$ cat config.mk
export PLATFORM = ihp-sg13g2
export DESIGN_NAME = imem_boot_loader
export DESIGN_NICKNAME = d
export VERILOG_FILES = /design/src/rtl/riscv_pkg.sv /design/src/rtl/imem_boot_loader.sv
export SDC_FILE = /design/constraint.sdc
export NUM_CORES = 1
export LEC_CHECK = 0
export BUFFER_PORTS_ARGS = -buffer_cell sg13g2_buf_2
export CORE_MARGIN = 24
export CORE_UTILIZATION = 55
export DETAILED_ROUTE_END_ITERATION = 7
export PLACE_DENSITY = 0.89
export SKIP_LAST_GASP = 1
export SLEW_MARGIN = 10
export SYNTH_ARGS = -nofsm -noshare
export SYNTH_HDL_FRONTEND = slang
export SYNTH_SLANG_ARGS = --single-unit
export TNS_END_PERCENT = 100
$ cat constraint.sdc
create_clock -name clk -period 1.77 [get_ports clk]
set_input_delay 0.0885 -clock clk [delete_from_list [all_inputs] [get_ports clk]]
set_output_delay 0.0885 -clock clk [all_outputs]
set_load 0.005 [all_outputs]
$ cat src/rtl/riscv_pkg.sv
// Shared definitions for the single-cycle RISC-V core: instruction memory
// size, boot loader state encoding and a byte-lane selection helper.
package riscv_pkg;

    localparam int IMEM_BYTES = 88;

    typedef enum logic [1:0] {
        LD_IDLE      = 2'd0,
        LD_WAIT_WORD = 2'd1,
        LD_WRITE     = 2'd2,
        LD_DONE      = 2'd3
    } loader_state_t;

    // Little-endian byte lane of a 32-bit word: lane 0 is bits [7:0].
    function automatic logic [7:0] word_byte(input logic [31:0] word, input logic [1:0] lane);
        logic [7:0] b;
        case (lane)
            2'd0:    b = word[7:0];
            2'd1:    b = word[15:8];
            2'd2:    b = word[23:16];
            2'd3:    b = word[31:24];
            default: b = 8'h00;
        endcase
        return b;
    endfunction

endpackage

$ cat src/rtl/imem_boot_loader.sv
// Boot-time loader for the byte-addressed instruction memory. Takes 32-bit
// words from a valid/ready stream, writes each as four little-endian bytes,
// and keeps the core in reset until the requested image is complete.
module imem_boot_loader
    import riscv_pkg::*;
#(
    parameter int MEM_BYTES = IMEM_BYTES,
    parameter int ADDR_W    = 32,
    parameter int CNT_W     = $clog2(MEM_BYTES / 4 + 1)
) (
    input  logic              clk,
    input  logic              rst_n,
    input  logic              start,
    input  logic              abort,
    input  logic [CNT_W-1:0]  load_words,
    input  logic              in_valid,
    input  logic [31:0]       in_data,
    output logic              in_ready,
    output logic              mem_we,
    output logic [ADDR_W-1:0] mem_addr,
    output logic [7:0]        mem_wdata,
    output logic              busy,
    output logic              done,
    output logic              err,
    output logic              cpu_rst_n
);

    // Byte count of the request is computed two bits wider so it never wraps.
    localparam int REQ_W = CNT_W + 2;

    loader_state_t     state_r;
    logic [CNT_W-1:0]  count_r;
    logic [ADDR_W-1:0] word_addr_r;
    logic [1:0]        lane_r;
    logic [31:0]       word_r;
    logic              err_r;

    logic [REQ_W-1:0]  req_bytes_s;
    logic              too_big_s;

    assign req_bytes_s = {load_words, 2'b00};
    assign too_big_s   = (req_bytes_s > REQ_W'(MEM_BYTES));

    // Load sequencer: state, word address, byte lane, remaining count, error flag.
    always_ff @(posedge clk or negedge rst_n) begin
        if (!rst_n) begin
            state_r     <= LD_IDLE;
            count_r     <= '0;
            word_addr_r <= '0;
            lane_r      <= 2'd0;
            word_r      <= 32'h0000_0000;
            err_r       <= 1'b0;
        end else if (abort) begin
            // Abort beats start; a partially written word is left in memory.
            state_r <= LD_IDLE;
        end else begin
            case (state_r)
                LD_IDLE, LD_DONE: begin
                    if (start) begin
                        if (too_big_s) begin
                            // Rejected request: flag it and leave state untouched.
                            err_r <= 1'b1;
                        end else begin
                            err_r       <= 1'b0;
                            word_addr_r <= '0;
                            lane_r      <= 2'd0;
                            count_r     <= load_words;
                            state_r     <= (load_words == CNT_W'(0)) ? LD_DONE : LD_WAIT_WORD;
                        end
                    end
                end
                LD_WAIT_WORD: begin
                    if (in_valid) begin
                        word_r  <= in_data;
                        lane_r  <= 2'd0;
                        state_r <= LD_WRITE;
                    end
                end
                LD_WRITE: begin
                    if (lane_r == 2'd3) begin
                        lane_r      <= 2'd0;
                        word_addr_r <= word_addr_r + ADDR_W'(4);
                        count_r     <= count_r - CNT_W'(1);
                        state_r     <= (count_r == CNT_W'(1)) ? LD_DONE : LD_WAIT_WORD;
                    end else begin
                        lane_r <= lane_r + 2'd1;
                    end
                end
                default: begin
                    state_r <= LD_IDLE;
                end
            endcase
        end
    end

    // Output decode from registered state; address/data are forced to 0 outside writes.
    always_comb begin
        in_ready  = 1'b0;
        mem_we    = 1'b0;
        mem_addr  = '0;
        mem_wdata = 8'h00;
        busy      = 1'b0;
        done      = 1'b0;
        cpu_rst_n = 1'b0;
        err       = err_r;
        case (state_r)
            LD_IDLE: begin
                busy = 1'b0;
            end
            LD_WAIT_WORD: begin
                in_ready = 1'b1;
                busy     = 1'b1;
            end
            LD_WRITE: begin
                busy      = 1'b1;
                mem_we    = 1'b1;
                mem_addr  = word_addr_r + ADDR_W'(lane_r);
                mem_wdata = word_byte(word_r, lane_r);
            end
            LD_DONE: begin
                done      = 1'b1;
                cpu_rst_n = 1'b1;
            end
            default: begin
                busy = 1'b0;
            end
        endcase
    end

endmodule
==> flow_summary.yaml, run 1 <==
timing:
  fmax_ghz: 0.642
  rsz0062_at_grt: "false"
  drv_fanout: 1
  worst_slew_margin_rel_pct: 85.8
  tightest_slew_ps: 357
  hold_viol_final: 0
  hold_ws_ps: 36.1
  period_minus_slack_ps: 1560
  final.setup.tns_ps: 0
  setup_viol: 0
  fin_crit_sh_pct: 88.0
  clock_skew_ps: 3.87
  finalMaxSlewViolations: 0
cts:
  cts_tree: "done"
  cts.sinks: 72
  cts_max_level: 4
  cts_made_buffers: 17
  clockBufferDepth: 2
  cts_resized: 0
  clk_latency_ps: 330
  cts_root_buf: "buf_4"
  path_clk_slew_ps: 30
synth:
  synth.distinct_cells: 32
  yosys_register_bits: 72
  synthFlopType: "dfrbpq_1"
  synthCells: 388
  synth_top_area_share_pct: 49.7
  synth_top_area_cell: "dfrbpq_1"
  syn_area_um2: 7100
  synth_warnings: 1
  syn_avg_cell_area_um2: 18.3
  synthTopCellsByArea: "dfrbpq_1 50%, mux2_1 9.5%, and2_1 5.8%, mux4_1 4.3%, o21ai_1 3.6%"
  syn-num-nets: 430
  yosysSeqAreaShare_pct: 49.7
run_status:
  violations: "fanout limit"
  status: "finished with violations"
floorplanning:
  die_w_um: 162
  std_cell_rows: 29
  ios: 88
  n_tap_cell: 0
  fp.dieArea_um2: 26100
  start_util_pct: 57.2
  placeableCoreArea_um2: 12400
  die_h_um: 162
worst_hold_path:
  min_path_type: "primary input to register"
worst_setup_path:
  cp-start-kind: "register"
  worstPathRequired_ps: 1980
  critPathCaptureType: "register"
  critPathMaxFanout: 6
  critPathArrivalTime_ps: 1770
  cp_slowest_stage_delay_ps: 320
  crit_chain: "nand4_1, nor4_2, nand4_1, buf_1, nor4_2, mux2_1"
  criticalPathCategory: "register to register"
  critPathSlowestCell: "nor4_2"
detailed_routing:
  drc: 0
  drtPass1Iterations: 4
  dr_total_vias: 3397
  route.detailed.wl_per_inst_um: 29.8
  routed_wl_mm: 16.4
  antenna_left: 0
  vias_per_cell: 6.19
  drt_iter0_drc: 226
placement:
  gp_congestion: 0.546
  dp_hpwl_mm: 11.9
  portBuffers: 87
flow_run:
  drv_cap: 0
cells_and_area:
  drive_gt1_share_pct: 20.0
  final.fill_count: 537
  n_antenna_cell: 0
  final_nets: 585
  syn_to_final_growth_pct: 25.8
pwr:
  fin_total_pwr_mw: 4.43
  peakVddDrop_v: 0.00400
  power_density_nw_per_um2: 496
  leakagePower_nw: 286
global_route:
  grt-ovfl-total: 0
  first_global_vias: 3633
  grt_pass1_wl_mm: 25.6
  antenna_found_initial: 0
  grt_max_degree: 17
  grtUsageTotal_pct: 8.78
## power by group
group	switching, mW	internal [mW]	total, mW
Combinational	0.210	0.345	0.555
Sequential	0.135	2.60	2.73
Clock	0.450	0.694	1.14
## path summary, 6_finish.rpt
| check | startpoint | slack [ps] | to | depth (start not counted) |
|---|---|---|---|---|
| min in group asynchronous | rst_n | 370 | word_r[30] | 2 |
| setup / recovery | word_addr_r[10] | 210 | word_addr_r[31] | 6 |
| hold / removal | abort | 40 | lane_r[0] | 3 |
| setup reg to reg | word_addr_r[10] | 210 | word_addr_r[31] | 6 |
| max in group asynchronous | rst_n | 820 | word_addr_r[10] | 4 |
| hold reg to reg | count_r[4] | 290 | count_r[4] | 2 |
## kinds of logic after synthesis
family,count (synthesis),synth area share [%]
compound gates,52,7.05
xor+xnor,13,2.66
buf+inv,45,5.60
flops,72,49.7
mux,45,13.8
simple gates,161,21.2
## routing by layer
metal | vias to the layer above | global-route usage (%) | wire [µm]
Metal3 | 110 | 12.6 | 6580
Metal5 | - | 0 | 0
Metal2 | 1565 | 23.6 | 9190
Metal4 | 0 | 0.173 | 595
Metal1 | 1722 | - | -
## sequential cells by signal, indices dropped and copies added (netlist names)
| name | cells |
|---|---|
| count_r | 5 |
| word_r | 32 |
| state_r | 2 |
| lane_r | 2 |
| word_addr_r | 30 |
| err | 1 |
## placed cells by master (no fill, tap or decap)
cell,n
or4_1,2
o21ai_1,28
and2_1,45
nand4_1,11
and3_1,1
nor4_1,1
mux4_1,8
xor2_1,12
mux2_1,37
nand3b_1,5
a21oi_1,16
xnor2_1,1
nand3_1,14
nor4_2,3
nand2b_1,3
nor2b_1,6
inv_1,19
or3_1,5
nor3_2,2
buf_8,16
buf_4,1
nand2_1,19
a22oi_1,3
nor2_2,1
buf_2,87
dlygate4sd3_1,38
nor2_1,34
nor3_1,6
dfrbpq_1,72
a221oi_1,3
buf_1,45
and4_1,3
a21o_1,2
## area by class of cell
cell class	instances	area, µm²	share of cell area (%)
repair buffers	170	1740	19.4
multi-input cells	271	3170	35.5
clock buffers	17	392	4.39
inverters	11	59.9	0.670
clock inverters	8	43.5	0.488
flip-flops and latches	72	3530	39.5
## timing repair
item / 4_1_cts / 5_1_grt
setup buffers: 0 / 0
endpoints found under the hold margin: 40 / 0
hold buffers: 38 / 0
## cell usage after synthesis, types with 5 or more instances
library cell,count
buf_2,11
a21oi_1,16
and2_1,45
nand2_1,19
or3_1,5
nand3b_1,5
nand3_1,14
nand4_1,11
inv_1,11
nor2b_1,6
nor3_1,6
xor2_1,12
dfrbpq_1,72
mux2_1,37
o21ai_1,28
nor2_1,34
mux4_1,8
buf_1,17
## critical path: cells and delay by family, from the launching register on
kind                   cells  cell delay (ps)
multiplexers               1              190
buffers and inverters      1              180
AND/OR/NAND/NOR            4              850
flip-flops                 1              230
## stage by stage
| stage | instances | util [%] | setup slack, ps | area [µm²] |
|---|---|---|---|---|
| 6_report | 549 | 71.9 | 213 | 8930 |
| 5_1_grt | 549 | 71.9 | 18.2 | 8930 |
| 4_1_cts | 549 | 71.9 | 223 | 8930 |
| 3_5_place_dp | 486 | 63.4 | 239 | 7880 |
| 3_3_place_gp | 486 | 63.4 | 307 | 7880 |
| 2_1_floorplan | 388 | - | 503 | 7100 |
Note: power is estimated with default switching activity, not from simulation.
==> run 2: changes to the inputs <==
==> constraint.sdc (replaced) <==
create_clock -name clk -period 1.77 [get_ports clk]
set_input_delay 0.177 -clock clk [delete_from_list [all_inputs] [get_ports clk]]
set_output_delay 0.177 -clock clk [all_outputs]
set_load 0.005 [all_outputs]
==> run 2 against run 1 <==
Compared with the run above: clock-buffer cell count unchanged; combinational power down 12%; non-clock buffer count fell by 36; register-to-register slack barely moved; core utilization shrank 4.8 points; largest power group unchanged; cell count shrank 6.6%; highest routed layer unchanged; the flow still finishes with violations (fanout limit); critical endpoint is now mem_wdata[3]; clock power barely moved; via count fell by 5.0%; sequential cell count unchanged.
==> flow_summary.yaml, run 2 (same netlist as run 1, synthesis figures left out) <==
run_status:
  status: "finished with violations"
  violations: "fanout limit"
timing:
  final.setup.tns_ps: 0
  clock_skew_ps: 3.12
  tightest_slew_ps: 419
  finalMaxSlewViolations: 0
  worst_slew_margin_rel_pct: 83.3
  fin_crit_sh_pct: 90.1
  hold_viol_final: 0
  setup_viol: 0
  period_minus_slack_ps: 1600
  drv_fanout: 1
  fmax_ghz: 0.627
  rsz0062_at_grt: "false"
cts:
  cts_max_level: 4
  hold_buffers: 0
  path_clk_slew_ps: 30
  cts_root_buf: "buf_4"
  cts.sinks: 72
  postCtsSetupBuffers: 0
  clk_latency_ps: 330
  clockBufferDepth: 2
  cts_made_buffers: 17
  cts_tree: "done"
global_route:
  grt_pass1_wl_mm: 22.9
  first_global_vias: 3416
  grtUsageTotal_pct: 7.75
  grt_max_degree: 17
  grt-ovfl-total: 0
  antenna_found_initial: 0
worst_setup_path:
  cp-start-kind: "register"
  cp_slowest_stage_delay_ps: 360
  critPathMaxFanout: 8
  reg2regPathDepth: 7
  worstPathRequired_ps: 1590
  reg2reg_from: "lane_r[1]"
  rrSetupSlack_ps: 200
  r2r-end: "word_addr_r[13]"
  critPathSlowestCell: "buf_1"
  path_buf_inv: 2
  critPathTopFamily: "buffers and inverters"
  critPathArrivalTime_ps: 1420
  critPathCaptureType: "output pin"
  crit_chain: "buf_1, mux4_1, and2_1, buf_2"
  criticalPathCategory: "register to output pin"
detailed_routing:
  drtPass1Iterations: 4
  drc: 0
  routed-wl-metal3_mm: 6.32
  antenna_left: 0
  routed_wl_mm: 14.5
  drt_iter0_drc: 197
  wl_metal4_um: 680
  metal2Wirelength_mm: 7.49
  route.detailed.wl_per_inst_um: 28.2
  dr_total_vias: 3227
  vias_per_cell: 6.29
floorplanning:
  std_cell_rows: 29
  placeableCoreArea_um2: 12400
  die_w_um: 162
  n_tap_cell: 0
  start_util_pct: 57.2
  die_h_um: 162
  fp.dieArea_um2: 26100
  ios: 88
pwr:
  power_density_nw_per_um2: 521
  leakagePower_nw: 307
  peakVddDrop_v: 0.0120
cells_and_area:
  final_nets: 549
  mostFrequentLayoutCell: "buf_2"
  syn_to_final_growth_pct: 17.4
  largest_register_ffs: 32
  final.fill_count: 598
  reg_top3: "word_r (32), word_addr_r (30), count_r (5)"
  final_cell_mix: "88 x buf_2, 72 x dfrbpq_1, 46 x buf_1, 45 x and2_1, 37 x mux2_1"
  drive_gt1_share_pct: 22.0
  regMostFlops: "word_r"
  instances_no_fill: 513
  n_antenna_cell: 0
placement:
  portBuffers: 87
  dp_cells: 488
  dp_hpwl_mm: 11.5
  gp_congestion: 0.542
worst_hold_path:
  min-delay-start: "abort"
  hold_end: "state_r[1]"
  min_path_type: "primary input to register"
  hold_depth: 2
flow_run:
  drv_cap: 0
==> run 2: routing by layer <==
layer	global-route usage [%]	vias to the layer above	share of wire, %
Metal2	19.5	1461	52
Metal1	-	1652	-
Metal3	12.1	114	44
Metal5	0	-	0
Metal4	0.260	0	4.7
==> run 2: layout make-up <==
class / instances / area (µm²) / area share (%)
Sequential cell: 72 / 3530 / 42.3
Multi-Input combinational cell: 271 / 3180 / 38.1
Timing Repair Buffer: 134 / 1130 / 13.6
Clock buffer: 17 / 392 / 4.70
Inverter: 11 / 61.7 / 0.740
Clock inverter: 8 / 43.5 / 0.522
==> run 2: how the worst max path moves through the flow <==
stage                         from              end  slack (ps)  depth (start not counted)
finish                   lane_r[0]     mem_wdata[3]         170                          4
global route             lane_r[1]   word_addr_r[5]          60                          7
CTS                     state_r[1]     mem_addr[20]          60                          6
detailed placement      state_r[1]  word_addr_r[13]         210                          7
global placement        state_r[1]   word_addr_r[8]         330                          7
floorplan           word_addr_r[2]  word_addr_r[30]         500                          8
==> run 2: power breakdown <==
| part | switching (mW) | internal [mW] |
|---|---|---|
| clock | 0.438 | 0.694 |
| combinational | 0.187 | 0.302 |
| sequential | 0.122 | 2.60 |
| total | 0.747 | 3.59 |
==> run 2: timing repair <==
item,in CTS,in global routing
endpoints found under the hold margin,0,0
resized for setup,0,2
setup endpoints to repair,0,13
==> run 2: worst reg2reg max path, stage by stage, from the launching register on <==
cell and delay [ps]:
dfrbpq_1 260, nand2_1 150, nor3_1 280, nor2_2 190, buf_1 160, buf_1 160
o21ai_1 160, o21ai_1 80
==> run 2: per-stage QoR <==
step	hold slack (ps)	power [mW]	utilization, %	instance area [µm²]	worst slack [ps]
6_report	18.1	4.34	67.1	8340	175
5_1_grt	1.00	4.50	67.1	8340	57.0
4_1_cts	17.9	4.36	67.1	8330	60.3
3_5_place_dp	294	3.23	63.6	7890	211
3_3_place_gp	283	3.19	63.6	7890	331
2_1_floorplan	268	3.05	-	7100	503
